--- config.mk ---
export PLATFORM = ihp-sg13g2
export DESIGN_NAME = ahb_crypto_slave_flat
export DESIGN_NICKNAME = d
export VERILOG_FILES = /design/src/rtl/ahb_crypto_slave_if.sv /design/src/rtl/ahb_crypto_slave.sv /design/src/flat_wrapper.sv
export SDC_FILE = /design/constraint.sdc
export NUM_CORES = 1
export LEC_CHECK = 0
export BUFFER_PORTS_ARGS = -buffer_cell sg13g2_buf_2
export CAP_MARGIN = 30
export CORE_MARGIN = 24
export CORE_UTILIZATION = 57
export CTS_BUF_LIST = sg13g2_buf_2
export DETAILED_ROUTE_END_ITERATION = 10
export PLACE_DENSITY_LB_ADDON = 0.05
export SYNTH_ARGS = -nofsm -noshare
export SYNTH_HDL_FRONTEND = slang
export SYNTH_SLANG_ARGS = --single-unit
--- constraint.sdc ---
create_clock -name HCLK -period 2 [get_ports HCLK]
set_clock_uncertainty 0.1 [all_clocks]
set_input_delay 0 -clock HCLK [delete_from_list [all_inputs] [get_ports HCLK]]
set_output_delay 0 -clock HCLK [all_outputs]
set_load 0.01 [all_outputs]
--- src/rtl/ahb_crypto_slave_if.sv ---
// AHB-Lite bus bundle for ahb_crypto_slave; master drives the transfer, slave returns data/response.
interface ahb_crypto_slave_if #(
  parameter int unsigned DATA_W = 64,
  parameter int unsigned ADDR_W = 32
);
  logic              HSEL;
  logic              HWRITE;
  logic              HREADY;
  logic              HMASTLOCK;
  logic [1:0]        HTRANS;
  logic [2:0]        HSIZE;
  logic [2:0]        HBURST;
  logic [3:0]        HPROT;
  logic [ADDR_W-1:0] HADDR;
  logic [DATA_W-1:0] HWDATA;
  logic [DATA_W-1:0] HRDATA;
  logic              HREADYOUT;
  logic              HRESP;

  modport master (
    output HSEL, HWRITE, HMASTLOCK, HTRANS, HSIZE, HBURST, HPROT, HADDR, HWDATA,
    input  HREADY, HRDATA, HREADYOUT, HRESP
  );

  modport slave (
    input  HSEL, HWRITE, HREADY, HMASTLOCK, HTRANS, HSIZE, HBURST, HPROT, HADDR, HWDATA,
    output HRDATA, HREADYOUT, HRESP
  );
endinterface

--- src/rtl/ahb_crypto_slave.sv ---
// AHB-Lite register front-end for the Triple DES core: keys, launch, result FIFO, irq.
// Define AHB_CRYPTO_STRICT_EN to reject non-word HSIZE, bursts, locked and SEQ transfers.
module ahb_crypto_slave #(
  parameter int unsigned       DATA_W       = 64,
  parameter int unsigned       ADDR_W       = 32,
  parameter int unsigned       NUM_KEYS     = 3,
  parameter logic [ADDR_W-1:0] BASE_ADDR    = ADDR_W'(32'hAAAA_AA80),
  parameter int unsigned       RESULT_DEPTH = 4
) (
  input  logic                       HCLK,
  input  logic                       HRESET,
  ahb_crypto_slave_if.slave          bus,
  output logic                       core_start,
  output logic                       core_mode,
  output logic [DATA_W-1:0]          core_data,
  output logic [NUM_KEYS*DATA_W-1:0] core_keys,
  input  logic                       core_done,
  input  logic [DATA_W-1:0]          core_result,
  output logic                       irq
);
  localparam int unsigned LSB   = $clog2(DATA_W / 8);
  localparam int unsigned IDX_W = $clog2(NUM_KEYS + 4);
  localparam int unsigned HI    = LSB + IDX_W;
  localparam int unsigned PTR_W = (RESULT_DEPTH > 1) ? $clog2(RESULT_DEPTH) : 1;
  localparam int unsigned CNT_W = $clog2(RESULT_DEPTH + 1);

  localparam logic [IDX_W-1:0] IDX_CTRL = '0;
  localparam logic [IDX_W-1:0] IDX_DIN  = IDX_W'(NUM_KEYS + 1);
  localparam logic [IDX_W-1:0] IDX_RES  = IDX_W'(NUM_KEYS + 2);
  localparam logic [IDX_W-1:0] IDX_STAT = IDX_W'(NUM_KEYS + 3);

  typedef enum logic [1:0] {S_IDLE, S_ACCESS, S_ERR1, S_ERR2} state_t;

  state_t                                 state_q, state_d;
  logic [IDX_W-1:0]                       idx_q, idx_d;
  logic                                   wr_q, wr_d;
  logic                                   mode_q, mode_d;
  logic                                   ovf_q, ovf_d;
  logic                                   busy_q, busy_d;
  logic                                   start_q, start_d;
  logic                                   irq_q, irq_d;
  logic [DATA_W-1:0]                      data_q, data_d;
  logic [NUM_KEYS-1:0][DATA_W-1:0]        key_q, key_d;
  logic [RESULT_DEPTH-1:0][DATA_W-1:0]    fifo_q, fifo_d;
  logic [PTR_W-1:0]                       rd_ptr_q, rd_ptr_d, wr_ptr_q, wr_ptr_d;
  logic [CNT_W-1:0]                       cnt_q, cnt_d;

  logic             dphase, dwr, launch, pop, push, push_ok, full, empty;
  logic [15:0]      status;
  logic [IDX_W-1:0] a_idx;
  logic             hit, accept, strict_bad, bad;
  logic             unused_bits;

  function automatic logic [PTR_W-1:0] ptr_inc(input logic [PTR_W-1:0] p);
    return (p == PTR_W'(RESULT_DEPTH - 1)) ? '0 : p + PTR_W'(1);
  endfunction

  assign dphase  = (state_q == S_ACCESS);
  assign dwr     = dphase & wr_q;
  assign launch  = dwr & (idx_q == IDX_DIN);
  assign pop     = dphase & ~wr_q & (idx_q == IDX_RES);
  // A strobe with no launch outstanding (e.g. after reset) is not ours to keep.
  assign push    = core_done & busy_q;
  assign full    = (cnt_q == CNT_W'(RESULT_DEPTH));
  assign empty   = (cnt_q == '0);
  assign push_ok = push & (~full | pop);
  assign status  = {8'(cnt_q), 4'b0, full, empty, ovf_q, busy_q};

  always_comb begin : datapath
    mode_d   = mode_q;
    ovf_d    = ovf_q;
    busy_d   = busy_q;
    data_d   = data_q;
    key_d    = key_q;
    fifo_d   = fifo_q;
    rd_ptr_d = rd_ptr_q;
    wr_ptr_d = wr_ptr_q;
    start_d  = 1'b0;
    if (dwr) begin
      if (idx_q == IDX_CTRL) begin
        mode_d = bus.HWDATA[0];
        if (bus.HWDATA[1]) ovf_d = 1'b0;
      end
      for (int unsigned k = 0; k < NUM_KEYS; k++) begin
        if (idx_q == IDX_W'(k + 1)) key_d[k] = bus.HWDATA;
      end
      if (launch) begin
        data_d  = bus.HWDATA;
        busy_d  = 1'b1;
        start_d = 1'b1;
      end
    end
    if (push) busy_d = 1'b0;
    if (pop) rd_ptr_d = ptr_inc(rd_ptr_q);
    if (push_ok) begin
      fifo_d[wr_ptr_q] = core_result;
      wr_ptr_d         = ptr_inc(wr_ptr_q);
    end else if (push) begin
      ovf_d = 1'b1;
    end
    cnt_d = cnt_q + CNT_W'(push_ok) - CNT_W'(pop);
    irq_d = (cnt_d != '0);
  end

  // Legality is judged on busy/count as they will stand during the data phase.
  always_comb begin : fsm
    a_idx  = bus.HADDR[HI-1:LSB];
    hit    = (bus.HADDR[ADDR_W-1:HI] == BASE_ADDR[ADDR_W-1:HI]);
    accept = bus.HSEL & bus.HREADY & bus.HTRANS[1] & hit & (state_q != S_ERR1);
`ifdef AHB_CRYPTO_STRICT_EN
    strict_bad = (bus.HSIZE != 3'(LSB)) | (bus.HBURST != 3'b000) | bus.HMASTLOCK |
                 (bus.HTRANS == 2'b11);
`else
    strict_bad = 1'b0;
`endif
    bad = (a_idx > IDX_STAT) |
          (bus.HWRITE & (a_idx <= IDX_DIN) & busy_d) |
          (~bus.HWRITE & (a_idx == IDX_RES) & (cnt_d == '0)) |
          strict_bad;
    state_d = (state_q == S_ERR1) ? S_ERR2 : S_IDLE;
    idx_d   = idx_q;
    wr_d    = wr_q;
    if (accept) begin
      idx_d   = a_idx;
      wr_d    = bus.HWRITE;
      state_d = bad ? S_ERR1 : S_ACCESS;
    end
  end

  always_comb begin : rdata
    bus.HRDATA = '0;
    if (dphase && !wr_q) begin
      case (idx_q)
        IDX_CTRL: bus.HRDATA = DATA_W'(mode_q);
        IDX_RES:  bus.HRDATA = fifo_q[rd_ptr_q];
        IDX_STAT: bus.HRDATA = DATA_W'(status);
        default:  bus.HRDATA = '0;
      endcase
    end
  end

  assign bus.HREADYOUT = (state_q != S_ERR1);
  assign bus.HRESP     = (state_q == S_ERR1) || (state_q == S_ERR2);

  always_ff @(posedge HCLK) begin
    if (HRESET) begin
      state_q  <= S_IDLE;
      idx_q    <= '0;
      wr_q     <= 1'b0;
      mode_q   <= 1'b0;
      ovf_q    <= 1'b0;
      busy_q   <= 1'b0;
      start_q  <= 1'b0;
      irq_q    <= 1'b0;
      data_q   <= '0;
      key_q    <= '0;
      fifo_q   <= '0;
      rd_ptr_q <= '0;
      wr_ptr_q <= '0;
      cnt_q    <= '0;
    end else begin
      state_q  <= state_d;
      idx_q    <= idx_d;
      wr_q     <= wr_d;
      mode_q   <= mode_d;
      ovf_q    <= ovf_d;
      busy_q   <= busy_d;
      start_q  <= start_d;
      irq_q    <= irq_d;
      data_q   <= data_d;
      key_q    <= key_d;
      fifo_q   <= fifo_d;
      rd_ptr_q <= rd_ptr_d;
      wr_ptr_q <= wr_ptr_d;
      cnt_q    <= cnt_d;
    end
  end

  assign core_start = start_q;
  assign core_mode  = mode_q;
  assign core_data  = data_q;
  assign core_keys  = key_q;
  assign irq        = irq_q;

  assign unused_bits = ^{bus.HPROT, bus.HSIZE, bus.HBURST, bus.HMASTLOCK, bus.HTRANS[0],
                         bus.HADDR[LSB-1:0]};
endmodule

--- src/flat_wrapper.sv ---
// flat-port wrapper written by rule: the top's interface ports become plain ports
module ahb_crypto_slave_flat 
#(
  parameter int unsigned       DATA_W       = 64,
  parameter int unsigned       ADDR_W       = 32,
  parameter int unsigned       NUM_KEYS     = 3,
  parameter logic [ADDR_W-1:0] BASE_ADDR    = ADDR_W'(32'hAAAA_AA80),
  parameter int unsigned       RESULT_DEPTH = 4
)
  (HCLK, HRESET, core_start, core_mode, core_data, core_keys, core_done, core_result, irq, bus_HSEL, bus_HWRITE, bus_HREADY, bus_HMASTLOCK, bus_HTRANS, bus_HSIZE, bus_HBURST, bus_HPROT, bus_HADDR, bus_HWDATA, bus_HRDATA, bus_HREADYOUT, bus_HRESP);
  ahb_crypto_slave_if #(.DATA_W(DATA_W), .ADDR_W(ADDR_W)) bus_i ();
  input  logic HCLK;
  input  logic HRESET;
  output logic core_start;
  output logic core_mode;
  output logic [DATA_W-1:0] core_data;
  output logic [NUM_KEYS*DATA_W-1:0] core_keys;
  input  logic core_done;
  input  logic [DATA_W-1:0] core_result;
  output logic irq;
  input wire logic [$bits(bus_i.HSEL)-1:0] bus_HSEL;
  input wire logic [$bits(bus_i.HWRITE)-1:0] bus_HWRITE;
  input wire logic [$bits(bus_i.HREADY)-1:0] bus_HREADY;
  input wire logic [$bits(bus_i.HMASTLOCK)-1:0] bus_HMASTLOCK;
  input wire logic [$bits(bus_i.HTRANS)-1:0] bus_HTRANS;
  input wire logic [$bits(bus_i.HSIZE)-1:0] bus_HSIZE;
  input wire logic [$bits(bus_i.HBURST)-1:0] bus_HBURST;
  input wire logic [$bits(bus_i.HPROT)-1:0] bus_HPROT;
  input wire logic [$bits(bus_i.HADDR)-1:0] bus_HADDR;
  input wire logic [$bits(bus_i.HWDATA)-1:0] bus_HWDATA;
  output wire logic [$bits(bus_i.HRDATA)-1:0] bus_HRDATA;
  output wire logic [$bits(bus_i.HREADYOUT)-1:0] bus_HREADYOUT;
  output wire logic [$bits(bus_i.HRESP)-1:0] bus_HRESP;
  assign bus_i.HSEL = bus_HSEL;
  assign bus_i.HWRITE = bus_HWRITE;
  assign bus_i.HREADY = bus_HREADY;
  assign bus_i.HMASTLOCK = bus_HMASTLOCK;
  assign bus_i.HTRANS = bus_HTRANS;
  assign bus_i.HSIZE = bus_HSIZE;
  assign bus_i.HBURST = bus_HBURST;
  assign bus_i.HPROT = bus_HPROT;
  assign bus_i.HADDR = bus_HADDR;
  assign bus_i.HWDATA = bus_HWDATA;
  assign bus_HRDATA = bus_i.HRDATA;
  assign bus_HREADYOUT = bus_i.HREADYOUT;
  assign bus_HRESP = bus_i.HRESP;
  ahb_crypto_slave #(.DATA_W(DATA_W), .ADDR_W(ADDR_W), .NUM_KEYS(NUM_KEYS), .BASE_ADDR(BASE_ADDR), .RESULT_DEPTH(RESULT_DEPTH)) u_core (.HCLK(HCLK), .HRESET(HRESET), .bus(bus_i), .core_start(core_start), .core_mode(core_mode), .core_data(core_data), .core_keys(core_keys), .core_done(core_done), .core_result(core_result), .irq(irq));
endmodule
==> results of run 1 <==
-- area by class of cell --
class	count	share of cell area
Clock buffer	177	0.0260
Clock inverter	70	0.00622
Inverter	13	0.00114
Multi-Input combinational cell	1587	0.289
Sequential cell	530	0.420
Tie cell	530	0.0622
Timing Repair Buffer	1090	0.196
-- metrics by stage --
step                       util  worst slack (ns)
after detailed placement  0.685            0.0817
after global placement    0.685             0.191
after global routing      0.775            -0.154
after CTS                 0.766           0.00235
final                     0.775           -0.0191
after floorplan               -             0.489
-- flip-flops by register name (all words and copies together), names as in the netlist --
register           flops
u_core.fifo_q        256
u_core.core_keys     192
u_core.core_data      64
u_core.cnt_q           3
u_core.idx_q           3
u_core.rd_ptr_q        2
u_core.state_q         2
u_core.wr_ptr_q        2
u_core.busy_q          1
u_core.core_mode       1
u_core.core_start      1
u_core.irq             1
u_core.ovf_q           1
u_core.wr_q            1
-- logic make-up (layout without fill, tap and decap cells) --
kind of cell | after synthesis | in the layout
buffers and inverters | 212 | 1350
AO/OA/AOI/OAI | 283 | 283
flip-flops | 530 | 530
multiplexers | 326 | 326
XOR/XNOR | 5 | 5
other | 1 | 530
AND/OR/NAND/NOR | 973 | 973
-- path summary, 6_finish.rpt --
kind | slack, ns | from | end
worst max-delay path | -0.02 | bus_HADDR[20] | u_core.state_q[0]
worst min-delay path | 0.08 | bus_HWRITE | u_core.state_q[0]
worst max register to register | 0.17 | u_core.state_q[1] | u_core.fifo_q[20]
worst min register to register | 0.20 | u_core.core_data[28] | u_core.core_data[28]
-- layout by cell type (no fill, tap or decap), types with 2 or more instances in the layout --
| cell type | synthesis | routed |
|---|---|---|
| sg13g2_nor2_1 | 14 | 14 |
| sg13g2_nand3_1 | 13 | 13 |
| sg13g2_dlygate4sd3_1 | 0 | 280 |
| sg13g2_nand4_1 | 5 | 5 |
| sg13g2_nor4_1 | 3 | 2 |
| sg13g2_o21ai_1 | 3 | 3 |
| sg13g2_buf_1 | 97 | 252 |
| sg13g2_nand2_1 | 520 | 520 |
| sg13g2_nand2b_1 | 4 | 4 |
| sg13g2_buf_4 | 7 | 10 |
| sg13g2_or4_1 | 2 | 2 |
| sg13g2_and2_2 | 0 | 4 |
| sg13g2_buf_8 | 10 | 27 |
| sg13g2_nand3b_1 | 8 | 8 |
| sg13g2_nor2b_1 | 331 | 331 |
| sg13g2_inv_1 | 13 | 81 |
| sg13g2_dfrbpq_1 | 530 | 526 |
| sg13g2_xnor2_1 | 4 | 4 |
| sg13g2_dfrbpq_2 | 0 | 4 |
| sg13g2_a22oi_1 | 9 | 9 |
| sg13g2_mux2_1 | 262 | 262 |
| sg13g2_and3_1 | 3 | 2 |
| sg13g2_nor3_1 | 4 | 4 |
| sg13g2_inv_2 | 0 | 2 |
| sg13g2_nor4_2 | 1 | 2 |
| sg13g2_a21o_1 | 5 | 5 |
| sg13g2_a21oi_1 | 264 | 264 |
| sg13g2_buf_16 | 19 | 5 |
| sg13g2_mux4_1 | 64 | 64 |
| sg13g2_tiehi | 1 | 530 |
| sg13g2_and2_1 | 62 | 58 |
| sg13g2_buf_2 | 66 | 693 |
-- power by group through the flow --
stage / clock network [W] / registers (W) / logic (W)
after detailed placement: 0 / 0.0145 / 0.000494
after CTS: 0.00456 / 0.0142 / 0.000812
after global placement: 0 / 0.0145 / 0.000486
final: 0.00466 / 0.0142 / 0.000869
after global routing: 0.00512 / 0.0142 / 0.000938
after floorplan: 0 / 0.0145 / 0.000251
-- per-layer routing --
layer,part of all wire,wire length [µm],vias up,track usage
Metal3,0.44,49800,529,0.203
Metal2,0.53,60300,10100,0.321
Metal4,0.030,3390,4,0.00156
Metal5,0.00015,17,-,0
Metal1,-,-,11000,-
-- what timing repair did --
action,CTS,global route
hold buffers,271,10
pin swaps,2,2
setup buffers,5,21
resized for setup,14,43
endpoints found under the setup margin,64,171
endpoints found under the hold margin,529,3
-- worst max-delay path: cells and delay by family --
family | cells | cell delay, ns
AOI/OAI and AO/OA | 1 | 0.08
and+or+nand+nor | 4 | 0.61
buffers and inverters | 5 | 1.73
==> impl_metrics.toml, run 1 <==
[outcome]
outcome = "finished with violations"
violations = "fanout limit, setup timing"

[clock_network]
clk_root_buffer_cell = "sg13g2_buf_2"
cts_htree_levels = 5
clkSlewWorstSetupHoldPaths_ns = 0.05
cts_made_buffers = 174
clk-insertion-delay-late_ns = 0.64
tritoncts = "done"
cts_num_sinks = 530
clock_path_buffers = 4

[synthesis]
synth_sequential_area_ratio = 0.560
synth_simple_gate_area_frac = 0.171
yosys.cell_count.top_type = "sg13g2_dfrbpq_1"
post_synth_num_cell_types = 34
syn-mean-instance-area_um2 = 19.9
synth.top_cells.by_count = "sg13g2_dfrbpq_1 (530), sg13g2_nand2_1 (520), sg13g2_nor2b_1 (331)"
yosysWarnings = 1
synth_area_um2 = 46400
synth.area.top_cells = "sg13g2_dfrbpq_1 (56%), sg13g2_mux2_1 (10%), sg13g2_nand2_1 (8.1%)"
netlist.area_leader.share = 0.560
synth_compound_gate_area_share = 0.0563
yosys-mux-area-fraction = 0.155
synth_area_leader_cell = "sg13g2_dfrbpq_1"
syn-instance-count = 2330
xor_and_xnor_area_share_after_synthesis = 0.00157
synth_comb_area_leader = "simple AND/OR/NAND/NOR gates"
ys_ff_latch = 530
synth_flop_cell = "sg13g2_dfrbpq_1"

[route]
number_of_detailed_route_iterations_in_the_first_pass = 5
dr_total_vias = 21600
antenna_left = 0
wl_mm = 114
post-route-drc-count = 0
via_per_inst = 5.40
wl_per_cell_um = 28.4
drt_first_iter_violations = 1245

[setup_path]
worstSetupEndpointType = "flip-flop"
criticalPathCategory = "in -> reg"
path_cells = "dlygate4sd3_1 -> buf_2 -> nor2b_1 -> dlygate4sd3_1 -> nand4_1 -> dlygate4sd3_1 -> or4_1 -> dlygate4sd3_1 -> or4_1 -> o21ai_1"
critical_path_s_most_frequent_cell = "sg13g2_dlygate4sd3_1"
critical_path.slowest_cell = "sg13g2_dlygate4sd3_1"
worst-endpoint-arrival_ns = 2.41
slowest_delay_ns = 0.49
crit_fanout = 5
critical_path.startpoint_type = "primary input"
crit_required_ns = 2.39
timing.reg2reg.worst_path_depth = 10

[floorplan]
start_util = 0.581
die_h_um = 333
num_rows = 74
num_io_pins = 504
fp.dieArea_um2 = 111000
placeableCoreArea_um2 = 79800
chipWidth_um = 333
tap_cells = 0

[global_route]
antenna_found_initial = 1
pin_count_of_the_biggest_net_entering_global_routing = 17
first_global_vias = 22200
total_congestion_overflow_after_global_routing = 0
grt_first_pass_wirelength_mm = 168
grtUsageTotal = 0.129

[cells_and_area]
drive_above_1_share = 0.188
final_area_um2 = 61800
final.fill_count = 3191
final_net_count = 4105
register_area_um2 = 26000
n_antenna_cell = 0
layout-area-overhead-vs-synth_pct = 33.3
final_cells = 3997
multi_input_area_um2 = 17800

[place]
buffer_ports.inserted = 488
finalWeightedCongestion = 0.622
placed_cell_area_um2 = 54600
hpwl_mm = 83.2
dpl.cell_count = 3445

[pwr]
vdd.ir_drop.worst_mv = 8.54
total_switching_power_w = 0.00324
power.density_nw_per_um2 = 320
power_frac_clock = 0.236
power.share.sequential = 0.720
share_comb_of_total_power = 0.044
report.power.total_w = 0.0198
sw_frac_of_total = 0.164
internal-power_w = 0.0165
static-leakage-power_nw = 1550

[timing]
number_of_max_fanout_violations_in_the_final_report = 1
fin_setup_tns_ns = -0.0191
clock.fmax_mhz = 495
hold_slack_ns = 0.0845
hold_vio_cnt_final = 0
postLayoutSetupSlackWorst_ns = -0.0191
timing.slew.headroom = 0.839
timing.final.crit_period_ns = 2.02
setup_violation_total_in_the_final_timing_report = 1
setup_repair_after_global_routing_missed_its_margin = "yes"
finalCritPeriodShare = 1.01
slew_violations = 0
max_slew.worst_pin.slew_ns = 0.402

[hold_path]
hold_class = "in -> reg"
whs_path_depth = 6

[run]
maxCapViolations = 0
No activity file was read; power rests on OpenSTA's default activity.
==> run 2, diff against run 1 <==
--- a/config.mk
+++ b/config.mk
@@ -11,6 +11,7 @@
 export CORE_UTILIZATION = 57
 export CTS_BUF_LIST = sg13g2_buf_2
 export DETAILED_ROUTE_END_ITERATION = 10
+export MAX_ROUTING_LAYER = Metal4
 export PLACE_DENSITY_LB_ADDON = 0.05
 export SYNTH_ARGS = -nofsm -noshare
 export SYNTH_HDL_FRONTEND = slang
==> run 2 against run 1 <==
Net effect: the run still ends with fanout limit, setup timing unresolved; wire length grew 0.23%; via count is essentially flat; die area is the same; first-iteration DRC count grew 7.8%; highest routed layer is now Metal4; sequential cell count is the same; critical path depth is the same; total power is essentially flat; critical endpoint unchanged; largest cell class unchanged; largest power group unchanged.
==> impl_metrics.toml, run 2 (synthesis results as in run 1) <==
[outcome]
violations = "fanout limit, setup timing"
outcome = "finished with violations"

[global_route]
grtUsageTotal = 0.178
pin_count_of_the_biggest_net_entering_global_routing = 17
total_congestion_overflow_after_global_routing = 0
grt_first_pass_wirelength_mm = 169
antenna_found_initial = 1
first_global_vias = 22300

[route]
wl_mm = 114
dr_total_vias = 21600
wl_per_cell_um = 28.5
drt_first_iter_violations = 1342
antenna_left = 0
detail_route.wirelength.metal2_mm = 60.3
via_per_inst = 5.40
post-route-drc-count = 0
metal4_wirelength_mm = 3.66
metal3RoutedLength_mm = 49.9
number_of_detailed_route_iterations_in_the_first_pass = 6

[hold_path]
whs_endpoint = "u_core.state_q[0]"
hold_class = "in -> reg"
whs_path_depth = 6
min-delay-start = "bus_HWRITE"

[place]
dpl.cell_count = 3445
finalWeightedCongestion = 0.784
hpwl_mm = 83.2
placed_cell_area_um2 = 54600
buffer_ports.inserted = 488

[setup_path]
r2r-start = "u_core.state_q[0]"
rrSetupSlack_ns = 0.15
crit_required_ns = 2.38
timing.reg2reg.worst_path_depth = 9
crit_fanout = 5
critical_path.reg2reg.endpoint = "u_core.core_data[30]"
critical_path.startpoint_type = "primary input"
worstSetupEndpointType = "flip-flop"
criticalPathCategory = "in -> reg"
worst-endpoint-arrival_ns = 2.40

[pwr]
report.power.total_w = 0.0198
internal-power_w = 0.0165
total_switching_power_w = 0.00324
power.density_nw_per_um2 = 320
share_comb_of_total_power = 0.044
power.share.sequential = 0.720
power_frac_clock = 0.236
sw_frac_of_total = 0.164
vdd.ir_drop.worst_mv = 8.67
static-leakage-power_nw = 1550

[cells_and_area]
drive_above_1_share = 0.187
largest_register_ffs = 256
final_net_count = 4101
final.fill_count = 3203
register_area_um2 = 26000
highest_count_cells_in_the_layout_ignoring_fill_and_taps = "sg13g2_buf_2 (692), sg13g2_tiehi (530), sg13g2_dfrbpq_1 (526)"
layout-area-overhead-vs-synth_pct = 33.1
final_common_cell = "sg13g2_buf_2"
final_cells = 3994
max_flop_register = "u_core.fifo_q"
final_area_um2 = 61700
multi_input_area_um2 = 17800

[clock_network]
clkSlewWorstSetupHoldPaths_ns = 0.05
clock_path_buffers = 4
clk_root_buffer_cell = "sg13g2_buf_2"
clk-insertion-delay-late_ns = 0.64
cts_num_sinks = 530
cts_made_buffers = 174
tritoncts = "done"
cts_htree_levels = 5

[timing]
postLayoutSetupSlackWorst_ns = -0.0201
max_slew.worst_pin.slew_ns = 0.430
setup_repair_after_global_routing_missed_its_margin = "yes"
hold_vio_cnt_final = 0
number_of_max_fanout_violations_in_the_final_report = 1
finalCritPeriodShare = 1.01
clock.fmax_mhz = 495
slew_violations = 0
timing.slew.headroom = 0.829
timing.final.crit_period_ns = 2.02
setup_violation_total_in_the_final_timing_report = 1

[floorplan]
fp.dieArea_um2 = 111000
placeableCoreArea_um2 = 79800
num_io_pins = 504
tap_cells = 0
chipWidth_um = 333
num_rows = 74
die_h_um = 333
start_util = 0.581

[run]
maxCapViolations = 0
==> run 2: changes by cell type in the layout (fill, tap and decap cells not counted), sizes merged <==
cell,delta
buf,-4
antennanp,+1
==> run 2: metrics by stage <==
stage                     hold slack (ns)  setup slack, ns  TNS [ns]  utilization
after floorplan                   0.00576            0.489         0            -
after global placement             0.0905            0.191         0        0.685
after detailed placement            0.102           0.0817         0        0.685
after CTS                          0.0117          0.00235         0        0.766
after global routing               0.0108           -0.142     -4.76        0.774
final                              0.0895          -0.0201   -0.0201        0.774
==> run 2: worst max path at each step <==
stage	from	end	slack (ns)	cells past startpoint
after floorplan	u_core.idx_q[2]	u_core.fifo_q[117]	0.49	12
after global placement	u_core.idx_q[0]	u_core.fifo_q[25]	0.19	7
after detailed placement	u_core.idx_q[2]	bus_HRDATA[1]	0.08	10
after CTS	u_core.state_q[1]	bus_HRDATA[1]	0.002	10
after global routing	u_core.state_q[0]	bus_HRDATA[35]	-0.14	8
final	bus_HADDR[20]	u_core.state_q[0]	-0.02	10
==> run 2: layer usage <==
metal | part of all wire | track usage
Metal5 | 0 | -
Metal4 | 0.032 | 0.00175
Metal3 | 0.44 | 0.203
Metal2 | 0.53 | 0.322
==> run 2: power groups by stage <==
stage	Sequential [W]	Clock [W]	Combinational (W)
floorplan	0.0145	0	0.000251
global placement	0.0145	0	0.000486
finish	0.0142	0.00466	0.000870
detailed placement	0.0145	0	0.000494
global route	0.0142	0.00512	0.000939
CTS	0.0142	0.00456	0.000812
==> run 2: area by class of cell <==
cell class	instances	area share
Sequential cell	530	0.421
Multi-Input combinational cell	1587	0.289
Timing Repair Buffer	1086	0.194
Tie cell	530	0.0623
Clock buffer	177	0.0260
Clock inverter	70	0.00623
Inverter	13	0.00115
Antenna cell	1	0.0000882
==> run 2: timing repair <==
action	4_1_cts	5_1_grt
endpoints found under the setup margin	64	157
hold endpoints to repair	529	3
setup buffers	5	17
pin swaps	2	2
resized for setup	14	33
hold buffers	271	10
==> run 2: critical path: stages <==
cell and delay (ns):
sg13g2_dlygate4sd3_1 0.36, sg13g2_buf_2 0.08, sg13g2_nor2b_1 0.05, sg13g2_dlygate4sd3_1 0.37
sg13g2_nand4_1 0.12, sg13g2_dlygate4sd3_1 0.42, sg13g2_or4_1 0.20, sg13g2_dlygate4sd3_1 0.49
sg13g2_or4_1 0.23, sg13g2_o21ai_1 0.08
